**src/rtl/store_narrow_buffer.sv**
```systemverilog
// Store narrowing buffer: sizes register data onto byte lanes with byte
// enables, queues stores in an in-order FIFO, and drains them to data memory
// over a valid/ready handshake.
module store_narrow_buffer #(
   parameter int unsigned DEPTH = 4
) (
   input  logic                     clk,
   input  logic                     rst_n,
   input  logic                     st_valid,
   output logic                     st_ready,
   input  logic [31:0]              st_addr,
   input  logic [31:0]              st_data,
   input  logic [1:0]               st_size,
   output logic                     st_misalign,
   output logic                     mem_valid,
   input  logic                     mem_ready,
   output logic [31:0]              mem_addr,
   output logic [31:0]              mem_wdata,
   output logic [3:0]               mem_be,
   output logic [$clog2(DEPTH):0]   count,
   output logic                     empty,
   output logic                     full
);

   localparam int unsigned PTR_W = $clog2(DEPTH);
   localparam int unsigned CNT_W = PTR_W + 1;

   typedef struct packed {
      logic [29:0] waddr;
      logic [31:0] wdata;
      logic [3:0]  be;
   } entry_t;

   entry_t             fifo_q [DEPTH];
   entry_t             head_q;
   logic [PTR_W-1:0]   wr_ptr_q;
   logic [PTR_W-1:0]   rd_ptr_q;
   logic [CNT_W-1:0]   count_q;
   logic               empty_q;
   logic               full_q;
   logic               misalign_q;

   entry_t             new_c;
   entry_t             head_nxt_c;
   logic               bad_c;
   logic               accept_c;
   logic               push_c;
   logic               pop_c;
   logic [PTR_W-1:0]   rd_next_c;
   logic [CNT_W-1:0]   count_nxt_c;

   // Narrow/replicate the incoming store onto byte lanes and flag illegal alignment
   always_comb begin
      new_c       = '0;
      bad_c       = 1'b0;
      new_c.waddr = st_addr[31:2];
      case (st_size)
         2'b00: begin
            new_c.wdata = {4{st_data[7:0]}};
            new_c.be    = 4'b0001 << st_addr[1:0];
         end
         2'b01: begin
            new_c.wdata = {2{st_data[15:0]}};
            new_c.be    = st_addr[1] ? 4'b1100 : 4'b0011;
            bad_c       = st_addr[0];
         end
         2'b10: begin
            new_c.wdata = st_data;
            new_c.be    = 4'b1111;
            bad_c       = |st_addr[1:0];
         end
         default: begin
            bad_c = 1'b1;
         end
      endcase
   end

   // Handshake decode, occupancy update and next head entry
   always_comb begin
      accept_c    = st_valid && !full_q;
      push_c      = accept_c && !bad_c;
      pop_c       = !empty_q && mem_ready;
      rd_next_c   = rd_ptr_q + PTR_W'(1);
      count_nxt_c = count_q;
      head_nxt_c  = head_q;
      case ({push_c, pop_c})
         2'b10:   count_nxt_c = count_q + CNT_W'(1);
         2'b01:   count_nxt_c = count_q - CNT_W'(1);
         default: count_nxt_c = count_q;
      endcase
      // The new entry becomes head directly when nothing older remains ahead of it
      if (count_nxt_c == '0) begin
         head_nxt_c = '0;
      end else if (push_c && (empty_q || (pop_c && count_q == CNT_W'(1)))) begin
         head_nxt_c = new_c;
      end else if (pop_c) begin
         head_nxt_c = fifo_q[rd_next_c];
      end
   end

   // Control state and registered head entry
   always_ff @(posedge clk or negedge rst_n) begin
      if (!rst_n) begin
         wr_ptr_q   <= '0;
         rd_ptr_q   <= '0;
         count_q    <= '0;
         empty_q    <= 1'b1;
         full_q     <= 1'b0;
         misalign_q <= 1'b0;
         head_q     <= '0;
      end else begin
         if (push_c) wr_ptr_q <= wr_ptr_q + PTR_W'(1);
         if (pop_c)  rd_ptr_q <= rd_next_c;
         count_q    <= count_nxt_c;
         empty_q    <= (count_nxt_c == '0);
         full_q     <= (count_nxt_c == CNT_W'(DEPTH));
         misalign_q <= accept_c && bad_c;
         head_q     <= head_nxt_c;
      end
   end

   // Entry storage; reset only needs to clear the pointers
   always_ff @(posedge clk) begin
      if (push_c) fifo_q[wr_ptr_q] <= new_c;
   end

   assign st_ready    = !full_q;
   assign st_misalign = misalign_q;
   assign mem_valid   = !empty_q;
   assign mem_addr    = {head_q.waddr, 2'b00};
   assign mem_wdata   = head_q.wdata;
   assign mem_be      = head_q.be;
   assign count       = count_q;
   assign empty       = empty_q;
   assign full        = full_q;

endmodule

```
**config.mk**
```make
export PLATFORM = asap7
export DESIGN_NAME = store_narrow_buffer
export DESIGN_NICKNAME = d
export VERILOG_FILES = /design/src/rtl/store_narrow_buffer.sv
export SDC_FILE = /design/constraint.sdc
export NUM_CORES = 1
export LEC_CHECK = 0
export ABC_CLOCK_PERIOD_IN_PS = 190
export BUFFER_PORTS_ARGS = -buffer_cell BUFx2_ASAP7_75t_R
export CAP_MARGIN = 10
export CORE_ASPECT_RATIO = 0.75
export CORE_MARGIN = 1.5
export CORE_UTILIZATION = 35
export CORNER = BC
export CTS_CLUSTER_DIAMETER = 10
export DETAILED_ROUTE_END_ITERATION = 8
export PLACE_DENSITY_LB_ADDON = 0.3
export SLEW_MARGIN = 20
export SYNTH_ARGS = -nofsm -noshare
export SYNTH_HDL_FRONTEND = slang
export SYNTH_SLANG_ARGS = --single-unit
```
**constraint.sdc**
```tcl
# times in ps, capacitances in fF
create_clock -name clk -period 190 [get_ports clk]
set_input_delay 38 -clock clk [delete_from_list [all_inputs] [get_ports clk]]
set_output_delay 38 -clock clk [all_outputs]
set_load 10 [all_outputs]
```
# After elaboration in Yosys (flattened, before gate mapping)
# Memory sizes are Yosys's and may differ from the RTL's.
# Index checks and enable logic that the tools add are counted.
# word_totals
reg_bits	76
mem_bits_rw	264
in_bits	70
output_inout_bits	76
word_cells	44
n_memories	1
# mem_list
memory	words	word_bits	rd	rd_clocked_by_memory_dff	wr	line	rtl
fifo_q	4	66	1	0	1	34	entry_t fifo_q [DEPTH];
# classes
n_addsub	4
eq_ne	6
shift	1
mux	9
reduce_logical	14
# op_table
operator	n
66-bit 2-to-1 mux	3
36-bit case mux with 3 select lines	1
1-bit logical AND	6
3-bit case mux with 2 select lines	1
2-bit by 1-bit adder with 2-bit output (second input constant)	2
2-bit by 1-bit equality test with 1-bit output (second input constant)	2
2-bit equality test (second input constant)	2
4-bit 2-to-1 mux	1
1-bit by 2-bit << shifter with 4-bit output (first input constant)	1
3-bit by 1-bit adder with 3-bit output (second input constant)	1
3-bit by 1-bit equality test with 1-bit output (second input constant)	1
3-bit equality test (second input constant)	1
1-bit logical NOT	3
3-bit logical NOT	1
1-bit case mux with 3 select lines	1
3-bit nonzero test	1
3-bit by 1-bit subtractor with 3-bit output (second input constant)	1
2-bit logical NOT	1
1-bit 2-to-1 mux	2
2-bit OR reduction	1
1-bit logical OR	1

# Logic depth before layout (Yosys ltp)
# Gate-level depths: netlist of run 1.
# logic_depth
word_depth	8
mapped_depth	9
depth_no_buf	5

# Worst setup path after synthesis of run 1
# Ideal clock, no wire load.
# synth_path
path_kind	flip-flop to flip-flop
start	register empty_q, in the netlist empty
end	register head_q, in the netlist mem_addr[26]
setup_time_ps	14.7
arrival_time_ps	263.6
t_required_ps	175.3
slack_ps	-88.2
stages_incl_launch_ff	8
path_buffers	2
synth_period_minus_slack_ps	278.2
cell_sequence	DFFASRHQNx1 -> INVx1 -> AO31x2 -> BUFx6f -> AND2x4 -> BUFx2 -> OA211x2 -> OA21x2
# synth_via
elab_chain_len	7
word_cells_on_any_way	12
classes_between	2 x eq/ne; 3 x mux; 7 x reduce/logical
# synth_rtl
element	line	rtl
start: declaration	39	logic empty_q;
start signal: assignment	115	empty_q <= (count_nxt_c == '0);
parallel branches: the longest is 7 deep, another holds 3-bit case mux with 2 select lines	n/a	
end signal: assignment	118	head_q <= head_nxt_c;
end: declaration	35	entry_t head_q;
# Parallel ways; which one is timed is not known.
# A chain may end at the register's enable or synchronous reset.

# Worst setup path in the final report of run 1
# layout_path
start	register full_q, in the netlist full
end	register head_q, in the netlist mem_addr[21]
# layout_via
elab_chain_len	7
word_cells_on_any_way	11
classes_between	2 x eq/ne; 3 x mux; 6 x reduce/logical
# layout_rtl
element	line	rtl
start: declaration	40	logic full_q;
start signal: assignment	116	full_q <= (count_nxt_c == CNT_W'(DEPTH));
1-bit logical NOT (*)	80	accept_c = st_valid && !full_q;
1-bit logical AND (*)	80	
1-bit logical AND (*)	81	push_c = accept_c && !bad_c;
2-bit by 1-bit equality test with 1-bit output / 2-bit equality test (equally long branches)	86	case ({push_c, pop_c})
3-bit case mux with 2 select lines	86	
3-bit logical NOT	92	if (count_nxt_c == '0) begin
3-bit nonzero test (no source line) / 66-bit 2-to-1 mux (equally long branches)	n/a	
# Every way passes the cells marked *; elsewhere a longest branch is shown, timed or not.

==> results of run 1 <==
repair_timing:
item                                    in CTS  in global routing
gates resized for setup                    193                 72
hold endpoints to repair                   138                  4
hold buffers                                63                  3
pin swaps                                   22                 33
endpoints found under the setup margin     335                381
setup buffers                               29                 12
cloned                                      26                 18
final cells by class:
class	count	share of cell area
multi-input combinational	1217	0.416
tie	78	0.0107
sequential	340	0.333
clock inverter	2	0.00147
clock buffer	34	0.0258
inverter	212	0.0298
tap	213	0.0196
timing repair buffer	454	0.164
registers in the layout, indices dropped and copies added, names as in the netlist:
signal / cells
fifo_q: 264
mem_wdata: 32
mem_addr: 30
mem_be: 4
count: 3
rd_ptr_q: 2
wr_ptr_q: 2
empty: 1
full: 1
st_misalign: 1
logic make-up (layout without fill, tap and decap cells):
| logic type | after synthesis | count (layout) | share of synthesized area |
|---|---|---|---|
| compound gates | 653 | 654 | 0.280 |
| xor+xnor | 6 | 6 | 0.00387 |
| buf+inv | 371 | 702 | 0.0948 |
| flops | 340 | 340 | 0.425 |
| other cells | 2 | 78 | 0.000352 |
| simple gates | 552 | 557 | 0.195 |
metrics by stage:
stage                     total power, uW  area [um2]
after floorplan                     13100         268
after global placement              14200         285
after detailed placement            14300         285
after CTS                           17000         311
after global routing                17700         318
final                               17200         318
cells in the final DEF, fill, tap and decap left out, types with 4 or more instances in the layout:
| cell | synthesis | final |
|---|---|---|
| NAND2x1 | 137 | 103 |
| NAND2x2 | 0 | 34 |
| DFFASRHQNx1 | 76 | 76 |
| BUFx6f | 26 | 104 |
| AOI22x1 | 16 | 16 |
| AO221x1 | 20 | 20 |
| BUFx4f | 2 | 21 |
| AOI211x1 | 33 | 33 |
| AND2x4 | 1 | 112 |
| XNOR2x2 | 6 | 6 |
| BUFx12 | 0 | 5 |
| OA211x2 | 134 | 134 |
| AO21x1 | 263 | 262 |
| AO21x2 | 6 | 7 |
| BUFx12f | 1 | 43 |
| OR3x1 | 36 | 32 |
| NOR2x1 | 137 | 96 |
| BUFx8 | 0 | 4 |
| BUFx3 | 35 | 113 |
| NOR2x2 | 0 | 41 |
| DFFHQNx1 | 264 | 264 |
| INVx1 | 210 | 204 |
| INVx2 | 2 | 5 |
| AOI21x1 | 33 | 33 |
| OR2x2 | 18 | 18 |
| TIEHIx1 | 1 | 76 |
| AND3x4 | 0 | 10 |
| AO22x1 | 8 | 8 |
| OR3x2 | 0 | 4 |
| BUFx16f | 0 | 19 |
| OA21x2 | 135 | 136 |
| AND2x2 | 213 | 101 |
| BUFx2 | 95 | 177 |
power by group through the flow:
stage	Sequential (uW)	Clock (uW)	Combinational, uW
final	5820	2200	9160
after floorplan	5860	0	7260
after detailed placement	5900	0	8390
after global routing	5880	2290	9500
after global placement	5890	0	8330
after CTS	5820	2220	8990
per-layer routing:
layer | wire length [um] | track usage | vias up
M7 | 0 | 0 | -
M6 | 0 | 0 | 0
M5 | 161 | 0.0133 | 0
M4 | 594 | 0.0191 | 154
M3 | 3260 | 0.178 | 1030
M2 | 2800 | 0.214 | 10600
M1 | - | - | 7080
critical path, cell delays in order, from the launching register on:
cell and delay, ps:
DFFASRHQNx1 47, AND2x4 21, OAI21x1 12, BUFx3 18, OA21x2 30, BUFx12f 21, AND2x2 19, OA21x2 15
worst max-delay path by stage:
stage | startpoint | endpoint | cells past startpoint
6_report | full$_DFF_PN0_ | mem_addr[21]$_DFFE_PN0P_ | 7
5_1_grt | full$_DFF_PN0_ | mem_addr[21]$_DFFE_PN0P_ | 7
4_1_cts | count[2]$_DFF_PN0_ | count[2] | 4
3_5_place_dp | st_addr[0] | mem_wdata[25]$_DFFE_PN0P_ | 8
3_3_place_gp | st_addr[0] | mem_wdata[25]$_DFFE_PN0P_ | 8
2_1_floorplan | empty$_DFF_PN1_ | mem_addr[21]$_DFFE_PN0P_ | 7
cell usage after synthesis (18+ instances only):
master	n	area share
OA211x2	134	0.063
OA21x2	135	0.055
OR2x2	18	0.0063
NAND2x1	137	0.048
AO221x1	20	0.012
BUFx3	35	0.012
OR3x1	36	0.013
DFFHQNx1	264	0.31
AO21x1	263	0.092
AND2x2	213	0.075
BUFx2	95	0.028
BUFx6f	26	0.015
NOR2x1	137	0.048
AOI211x1	33	0.023
INVx1	210	0.037
DFFASRHQNx1	76	0.12
AOI21x1	33	0.015
==> out/qor.yml, run 1 <==
layout:
  final-seq-area_um2: 106
  stdcell_count: 2550
  nNetsFinal: 2393
  multiInputGateArea_um2: 132
  fillers: 3396
  fin_util: 0.450
  layout-drive-gt1-share: 0.473
  area_growth_pct: 27.7
  antenna_cells: 0
clocking:
  clk_latency_ps: 72
  clock_sinks: 340
  htree_num_levels: 1
  cts_tree: "built"
  clockRootBuffer: "BUFx8"
  clockBufferDepth: 3
  numCtsBuffers: 20
  clkSlewWorstSetupHoldPaths_ps: 14
timing:
  fmax_ghz: 4.69
  skew_ps: 8.21
  timing.slew.headroom: 0.759
  setup_viol: 324
  slew_viol_final: 0
  timing.hold.ws_ps: 2.53
  fin_crit_sh: 1.12
  tightest_slew_ps: 77.1
  rsz0062_at_grt: "yes"
  min_period_ps: 213
  postLayoutSetupSlackWorst_ps: -23.1
  hold_violations: 0
  fin_setup_tns_ps: -4219
worst_hold_path:
  hold_path_depth: 3
  hold_path_end: "fifo_q[3][36]$_DFFE_PP_"
  hold_path_startpoint: "st_addr[2]"
  min_path_type: "in -> reg"
route:
  viasPerCell: 7.38
  drc: 0
  wl_per_cell_um: 2.67
  vias: 18800
  routed_wl_um: 6810
  drt-initial-drc-count: 370
  ant_nets: 0
  dr.pass1.iters: 4
global_route:
  grtUsageTotal: 0.0875
  grt_pass1_vias: 16700
  grt_max_degree: 48
  grt-ovfl-total: 0
  grt_pass1_wl_um: 9770
place:
  hpwl_um: 4420
  placedCellCount: 2367
  place.port_buffers: 143
  routabilityCongestion: 0.561
  post-place-ws_ps: -34.1
logic_synthesis:
  synthesis.area_um2: 249
  ys_warn_count: 1
  synthFlopType: "DFFHQNx1"
  syn_area_per_cell_um2: 0.129
  ys_types: 36
  synthCells: 1924
  ys_ff_latch: 340
  synthArstFlopShare: 0.224
  ys_seq_area_frac: 0.425
die:
  rows: 85
  coreArea_um2: 705
  die_h_um: 26.1
  initial_core_util: 0.353
  io_pins: 146
  chipWidth_um: 33.8
  die-area_um2: 881
critical_path:
  rr_endpoint: "mem_addr[21]$_DFFE_PN0P_"
  critPathLaunchType: "flop"
  endpoint_kind: "flop"
  r2r_cells: 7
  cp.required_ps: 243
  critPathMaxFanout: 23
  worstSetupPathType: "reg -> reg"
  r2r_start: "full$_DFF_PN0_"
  ff2ff_setup_slack_ps: -23
  arrival_ps: 267
power:
  p_clk_frac: 0.128
  p_switching_uw: 6260
  p_seq_frac: 0.339
  peakVddDrop_v: 0.0134
  swShare: 0.365
  internal-power_uw: 10900
  powerDensity_nw_per_um2: 54100
  leakagePower_uw: 0.215
  comb_power_share: 0.533
status:
  violations: "negative setup slack"
  outcome: "finished with violations"
job:
  maxCapViolCount: 0
Power figures use the tool's default switching activity.
==> inputs of run 2 (changes only) <==
Settings changed: ABC_CLOCK_PERIOD_IN_PS 190 to 260.
Clock period 190 ps to 260 ps, I/O delays scaled along.
==> run 2 against run 1 <==
Net effect: the flow now finishes without violations; flip-flop and latch count stayed put; largest power group unchanged; die area unchanged; largest cell class unchanged; clock power shrank 31%; wire length decreased by 12%; hold slack got worse by 1.3 ps; sequential power down 28%; non-clock buffer count down 224; critical path depth down 2; fmax decreased by 15%; sequential share of layout area is 5.5 points higher; via count down 8.3%; clock skew decreased by 2.5 ps.
==> out/qor.yml, run 2 (synthesis results as in run 1) <==
clocking:
  clkSlewWorstSetupHoldPaths_ps: 14  # about the same
  numCtsBuffers: 20  # unchanged
  clockRootBuffer: "BUFx8"
  htree_num_levels: 1  # unchanged
  cts_tree: "built"
  clk_latency_ps: 73  # about the same
  clock_sinks: 340  # unchanged
  clockBufferDepth: 3  # unchanged
global_route:
  grtUsagem3: 0.158  # -0.0198
  grtUsageTotal: 0.0788  # -0.00874
  grt_max_degree: 157  # +230%
  use_m4: 0.0174  # -0.00177
  grt_pass1_vias: 15700  # -6.2%
  top_usage_layer: "M2"
  grt-ovfl-total: 0  # unchanged
  grt_pass1_wl_um: 8870  # -9.2%
  use_m2: 0.191  # -0.0235
timing:
  hold_violations: 0  # unchanged
  setup_viol: 0  # -100%
  slew_viol_final: 0  # unchanged
  rsz0062_at_grt: "no"
  fin_setup_tns_ps: 0  # +4219 ps
  fin_crit_sh: 0.962  # -0.159
  fmax_ghz: 4.00  # -15%
  min_period_ps: 250  # +37.1 ps
  timing.slew.headroom: 0.471  # -0.288
  tightest_slew_ps: 169  # +92.1 ps
  skew_ps: 5.72  # -2.49 ps
place:
  hpwl_um: 3930  # -11%
  routabilityCongestion: 0.542  # -3.3%
  place.port_buffers: 143  # unchanged
  placedCellCount: 2256  # -4.7%
route:
  drt-initial-drc-count: 349  # -5.7%
  dr.pass1.iters: 4  # unchanged
  viasPerCell: 7.44  # +0.80%
  ant_nets: 0  # unchanged
  vias: 17300  # -8.3%
  drc: 0  # unchanged
  wl_m3_um: 2800  # -14%
  routed_wl_um: 5960  # -12%
  wl_m4_um: 450  # -24%
  m2_length_um: 2510  # -10%
  wl_per_cell_um: 2.57  # -3.8%
layout:
  final_cell_mix: "264 x DFFHQNx1, 263 x AO21x1, 213 x AND2x2"
  layout-drive-gt1-share: 0.375  # -0.0974
  largest_reg_flops: 264  # unchanged
  nNetsFinal: 2163  # -9.6%
  stdcell_count: 2320  # -9.0%
  final_common_cell: "DFFHQNx1"
  area_growth_pct: 9.48
  top_register: "fifo_q"
  antenna_cells: 0  # unchanged
critical_path:
  r2r_start: "rd_ptr_q[0]$_DFFE_PN0P_"
  r2r_cells: 5  # -2
  cp.required_ps: 321  # +78 ps
  ff2ff_setup_slack_ps: 10  # +33 ps
  endpoint_kind: "flop"
  critPathMaxFanout: 156  # +580%
  critPathLaunchType: "flop"
  arrival_ps: 311  # +45 ps
  worstSetupPathType: "reg -> reg"
  rr_endpoint: "mem_addr[7]$_DFFE_PN0P_"
power:
  leakagePower_uw: 0.158  # -27%
  powerDensity_nw_per_um2: 42000  # -22%
  peakVddDrop_v: 0.0166  # +24%
die:
  rows: 85  # unchanged
  initial_core_util: 0.353  # unchanged
  io_pins: 146  # unchanged
  die_h_um: 26.1  # unchanged
  chipWidth_um: 33.8  # unchanged
  coreArea_um2: 705  # unchanged
  die-area_um2: 881  # unchanged
status:
  outcome: "finished, final reports clean"
worst_hold_path:
  min_path_type: "in -> async"
job:
  maxCapViolCount: 0  # unchanged
-- run 2: metrics by stage --
step	setup WS (ps)	hold slack (ps)	area (um2)	util	power [uW]
floorplan	3.35	26.2	252	-	9280
global placement	5.49	37.2	262	0.372	9910
finish	9.76	1.19	272	0.386	11400
CTS	19.8	0.239	272	0.386	11500
global route	3.17	1.38	272	0.386	11800
detailed placement	4.16	37.6	262	0.372	9960
-- run 2: power by group --
part / leakage (uW) / total [uW] / switching (uW) / internal, uW
logic: 0.101 / 5720 / 2970 / 2740
clock network: 0.00750 / 1510 / 743 / 769
registers: 0.0489 / 4200 / 521 / 3680
-- run 2: repair_timing --
| item | CTS | global route |
|---|---|---|
| hold endpoints to repair | 63 | 1 |
| gates resized for setup | 0 | 0 |
| hold buffers | 27 | 1 |
| setup buffers | 0 | 0 |
-- run 2: per-layer routing --
layer,part of all wire,up-vias
M2,0.42,9697
M4,0.075,158
M1,-,6608
M5,0.035,0
M7,0,-
M3,0.47,804
M6,0,0
-- run 2: worst max-delay path, cell delays in order (launching register included) --
cell and delay (ps):
DFFASRHQNx1 54, BUFx24 33, OA211x2 51, AO21x1 18, OA211x2 22, OA21x2 17
-- run 2: how the worst max path moves through the flow --
stage	from	cells past startpoint	to
after floorplan	empty$_DFF_PN1_	7	mem_addr[26]$_DFFE_PN0P_
after global placement	st_size[0]	8	mem_wdata[21]$_DFFE_PN0P_
after detailed placement	st_size[0]	8	mem_wdata[20]$_DFFE_PN0P_
after CTS	full$_DFF_PN0_	7	mem_be[2]$_DFFE_PN0P_
after global routing	rd_ptr_q[0]$_DFFE_PN0P_	5	mem_addr[8]$_DFFE_PN0P_
final	rd_ptr_q[0]$_DFFE_PN0P_	5	mem_addr[7]$_DFFE_PN0P_
-- run 2: area by class of cell --
type / instances / area (um2)
multi-input combinational: 1211 / 119
timing repair buffer: 230 / 19.9
inverter: 212 / 9.33
sequential: 340 / 106
tie: 78 / 3.41
tap: 213 / 6.21
clock inverter: 7 / 1.12
clock buffer: 29 / 7.10
fill: 3414 / 433
==> inputs of run 3 (changes only) <==
Settings changed: CELL_PAD_IN_SITES_DETAIL_PLACEMENT set to 1, CELL_PAD_IN_SITES_GLOBAL_PLACEMENT set to 2.
==> run 3 against run 2 <==
Net effect: clock power increased by 9%; final area increased by 0.59%; cell count increased by 0.34%; register-to-register slack got worse by 27 ps; highest routed layer unchanged; largest cell class unchanged; largest power group unchanged; the flow now finishes with violations (negative setup slack); critical endpoint is now mem_wdata[11]$_DFFE_PN0P_; utilization increased by 0.23 points; critical path depth increased by 1; hold slack improved by 3.7 ps.
==> out/qor.yml, run 3 (synthesis results as in run 1) <==
layout:
  nNetsFinal: 2171  # +0.37%
  area_growth_pct: 10.1
  antenna_cells: 0  # unchanged
  largest_reg_flops: 264  # unchanged
  layout-drive-gt1-share: 0.376  # +0.000944
  top_register: "fifo_q"
  fin_util: 0.389  # +0.00229
  final_cell_mix: "264 x DFFHQNx1, 263 x AO21x1, 213 x AND2x2"
  final_common_cell: "DFFHQNx1"
route:
  vias: 17600  # +2.1%
  viasPerCell: 7.57  # +1.8%
  ant_nets: 0  # unchanged
  wl_m4_um: 417  # -7.3%
  drt-initial-drc-count: 401  # +15%
  routed_wl_um: 6530  # +9.6%
  dr.pass1.iters: 4  # unchanged
  drc: 0  # unchanged
  wl_m3_um: 2990  # +6.8%
  top_layer_used: "M5"
  wl_per_cell_um: 2.81  # +9.2%
  m2_length_um: 2900  # +16%
timing:
  tightest_slew_ps: 271  # +102 ps
  min_period_ps: 278  # +27.5 ps
  fin_crit_sh: 1.07  # +0.106
  rsz0062_at_grt: "no"
  setup_viol: 12  # +12
  postLayoutSetupSlackWorst_ps: -17.7  # -27.5 ps
  timing.slew.headroom: 0.153  # -0.318
  slew_viol_final: 0  # unchanged
  hold_violations: 0  # unchanged
  fmax_ghz: 3.60  # -9.9%
  timing.hold.ws_ps: 4.84  # +3.65 ps
  skew_ps: 7.28  # +1.56 ps
critical_path:
  cp.required_ps: 315  # -6 ps
  worstSetupPathType: "reg -> reg"
  critPathLaunchType: "flop"
  rr_endpoint: "mem_wdata[11]$_DFFE_PN0P_"
  r2r_cells: 6  # +1
  ff2ff_setup_slack_ps: -18  # -27 ps
  arrival_ps: 332  # +21 ps
  critPathMaxFanout: 104  # -33%
  endpoint_kind: "flop"
  r2r_start: "rd_ptr_q[0]$_DFFE_PN0P_"
power:
  p_clk_frac: 0.142  # +0.010
  comb_power_share: 0.495  # -0.005
  swShare: 0.371  # about the same
  peakVddDrop_v: 0.0127  # -24%
  p_seq_frac: 0.362  # -0.006
  p_switching_uw: 4310  # +1.6%
  internal-power_uw: 7310  # +1.6%
  powerDensity_nw_per_um2: 42400  # +0.99%
  leakagePower_uw: 0.159  # +0.99%
die:
  chipWidth_um: 33.8  # unchanged
  io_pins: 146  # unchanged
  die_h_um: 26.1  # unchanged
  die-area_um2: 881  # unchanged
  rows: 85  # unchanged
  coreArea_um2: 705  # unchanged
  initial_core_util: 0.353  # unchanged
clocking:
  clkSlewWorstSetupHoldPaths_ps: 14  # about the same
  cts_setup_buffers: 0  # unchanged
  clockBufferDepth: 3  # unchanged
  cts_tree: "built"
  clk_latency_ps: 71  # about the same
  clock_sinks: 340  # unchanged
  clockRootBuffer: "BUFx8"
  htree_num_levels: 1  # unchanged
  numCtsBuffers: 21  # +5.0%
place:
  hpwl_um: 4220  # +7.3%
  place.port_buffers: 143  # unchanged
  routabilityCongestion: 0.552  # +1.8%
status:
  violations: "negative setup slack"
  outcome: "finished with violations"
global_route:
  grt_pass1_vias: 16300  # +3.6%
  grtUsageTotal: 0.0866  # +0.00778
  grt-ovfl-total: 0  # unchanged
  grt_pass1_wl_um: 9620  # +8.4%
  grt_max_degree: 105  # -33%
worst_hold_path:
  hold_path_startpoint: "st_addr[11]"
  hold_path_end: "fifo_q[3][45]$_DFFE_PP_"
  min_path_type: "in -> reg"
  hold_path_depth: 2
job:
  maxCapViolCount: 0  # unchanged
-- run 3: area by class of cell --
class / instances / area (um2)
clock buffer: 30 / 8.02
clock inverter: 7 / 1.59
fill: 4202 / 431
inverter: 212 / 9.32
multi-input combinational: 1211 / 119
sequential: 340 / 106
tap: 213 / 6.21
tie: 78 / 3.41
timing repair buffer: 237 / 20.2
-- run 3: worst max-delay path by stage --
stage	startpoint	end	slack [ps]	depth (start not counted)
global route	rd_ptr_q[0]$_DFFE_PN0P_	mem_wdata[11]$_DFFE_PN0P_	9	6
detailed placement	st_size[1]	mem_wdata[31]$_DFFE_PN0P_	11	7
CTS	count[1]$_DFF_PN0_	count[1]	26	3
global placement	st_size[1]	mem_wdata[31]$_DFFE_PN0P_	14	7
floorplan	empty$_DFF_PN1_	mem_addr[26]$_DFFE_PN0P_	3	7
finish	rd_ptr_q[0]$_DFFE_PN0P_	mem_wdata[11]$_DFFE_PN0P_	-18	6
-- run 3: power by group through the flow --
stage | Clock, uW | Combinational, uW | Sequential (uW)
global placement | 0 | 5690 | 4270
finish | 1650 | 5750 | 4210
floorplan | 0 | 5050 | 4240
CTS | 1680 | 5770 | 4220
detailed placement | 0 | 5730 | 4280
global route | 1730 | 6010 | 4260
-- run 3: timing repair --
action | CTS | global route
endpoints found under the hold margin | 68 | 0
hold buffers | 28 | 0
resized for setup | 0 | 0
-- run 3: worst max-delay path, cell delays in order (launching register included) --
cell and delay, ps:
DFFASRHQNx1 49, BUFx6f 32, NAND2x1 32, OA211x2 25
AOI211x1 9, AOI211x1 15, OA21x2 19
-- run 3: routing by layer --
metal  global-route usage  up-vias
M1                      -     6624
M2                  0.216    10100
M7                      0        -
M4                 0.0174      164
M6                      0        0
M3                  0.170      783
M5                 0.0187        0
-- run 3: metrics by stage --
step / cells / worst slack [ps] / cell area, um2 / power [uW] / setup TNS [ps]
2_1_floorplan: 2000 / 3.35 / 252 / 9280 / 0
3_3_place_gp: 2263 / 13.5 / 262 / 9970 / 0
3_5_place_dp: 2263 / 11.3 / 262 / 10000 / 0
4_1_cts: 2328 / 25.7 / 274 / 11700 / 0
5_1_grt: 2328 / 9.50 / 274 / 12000 / 0
6_report: 2328 / -17.7 / 274 / 11600 / -142
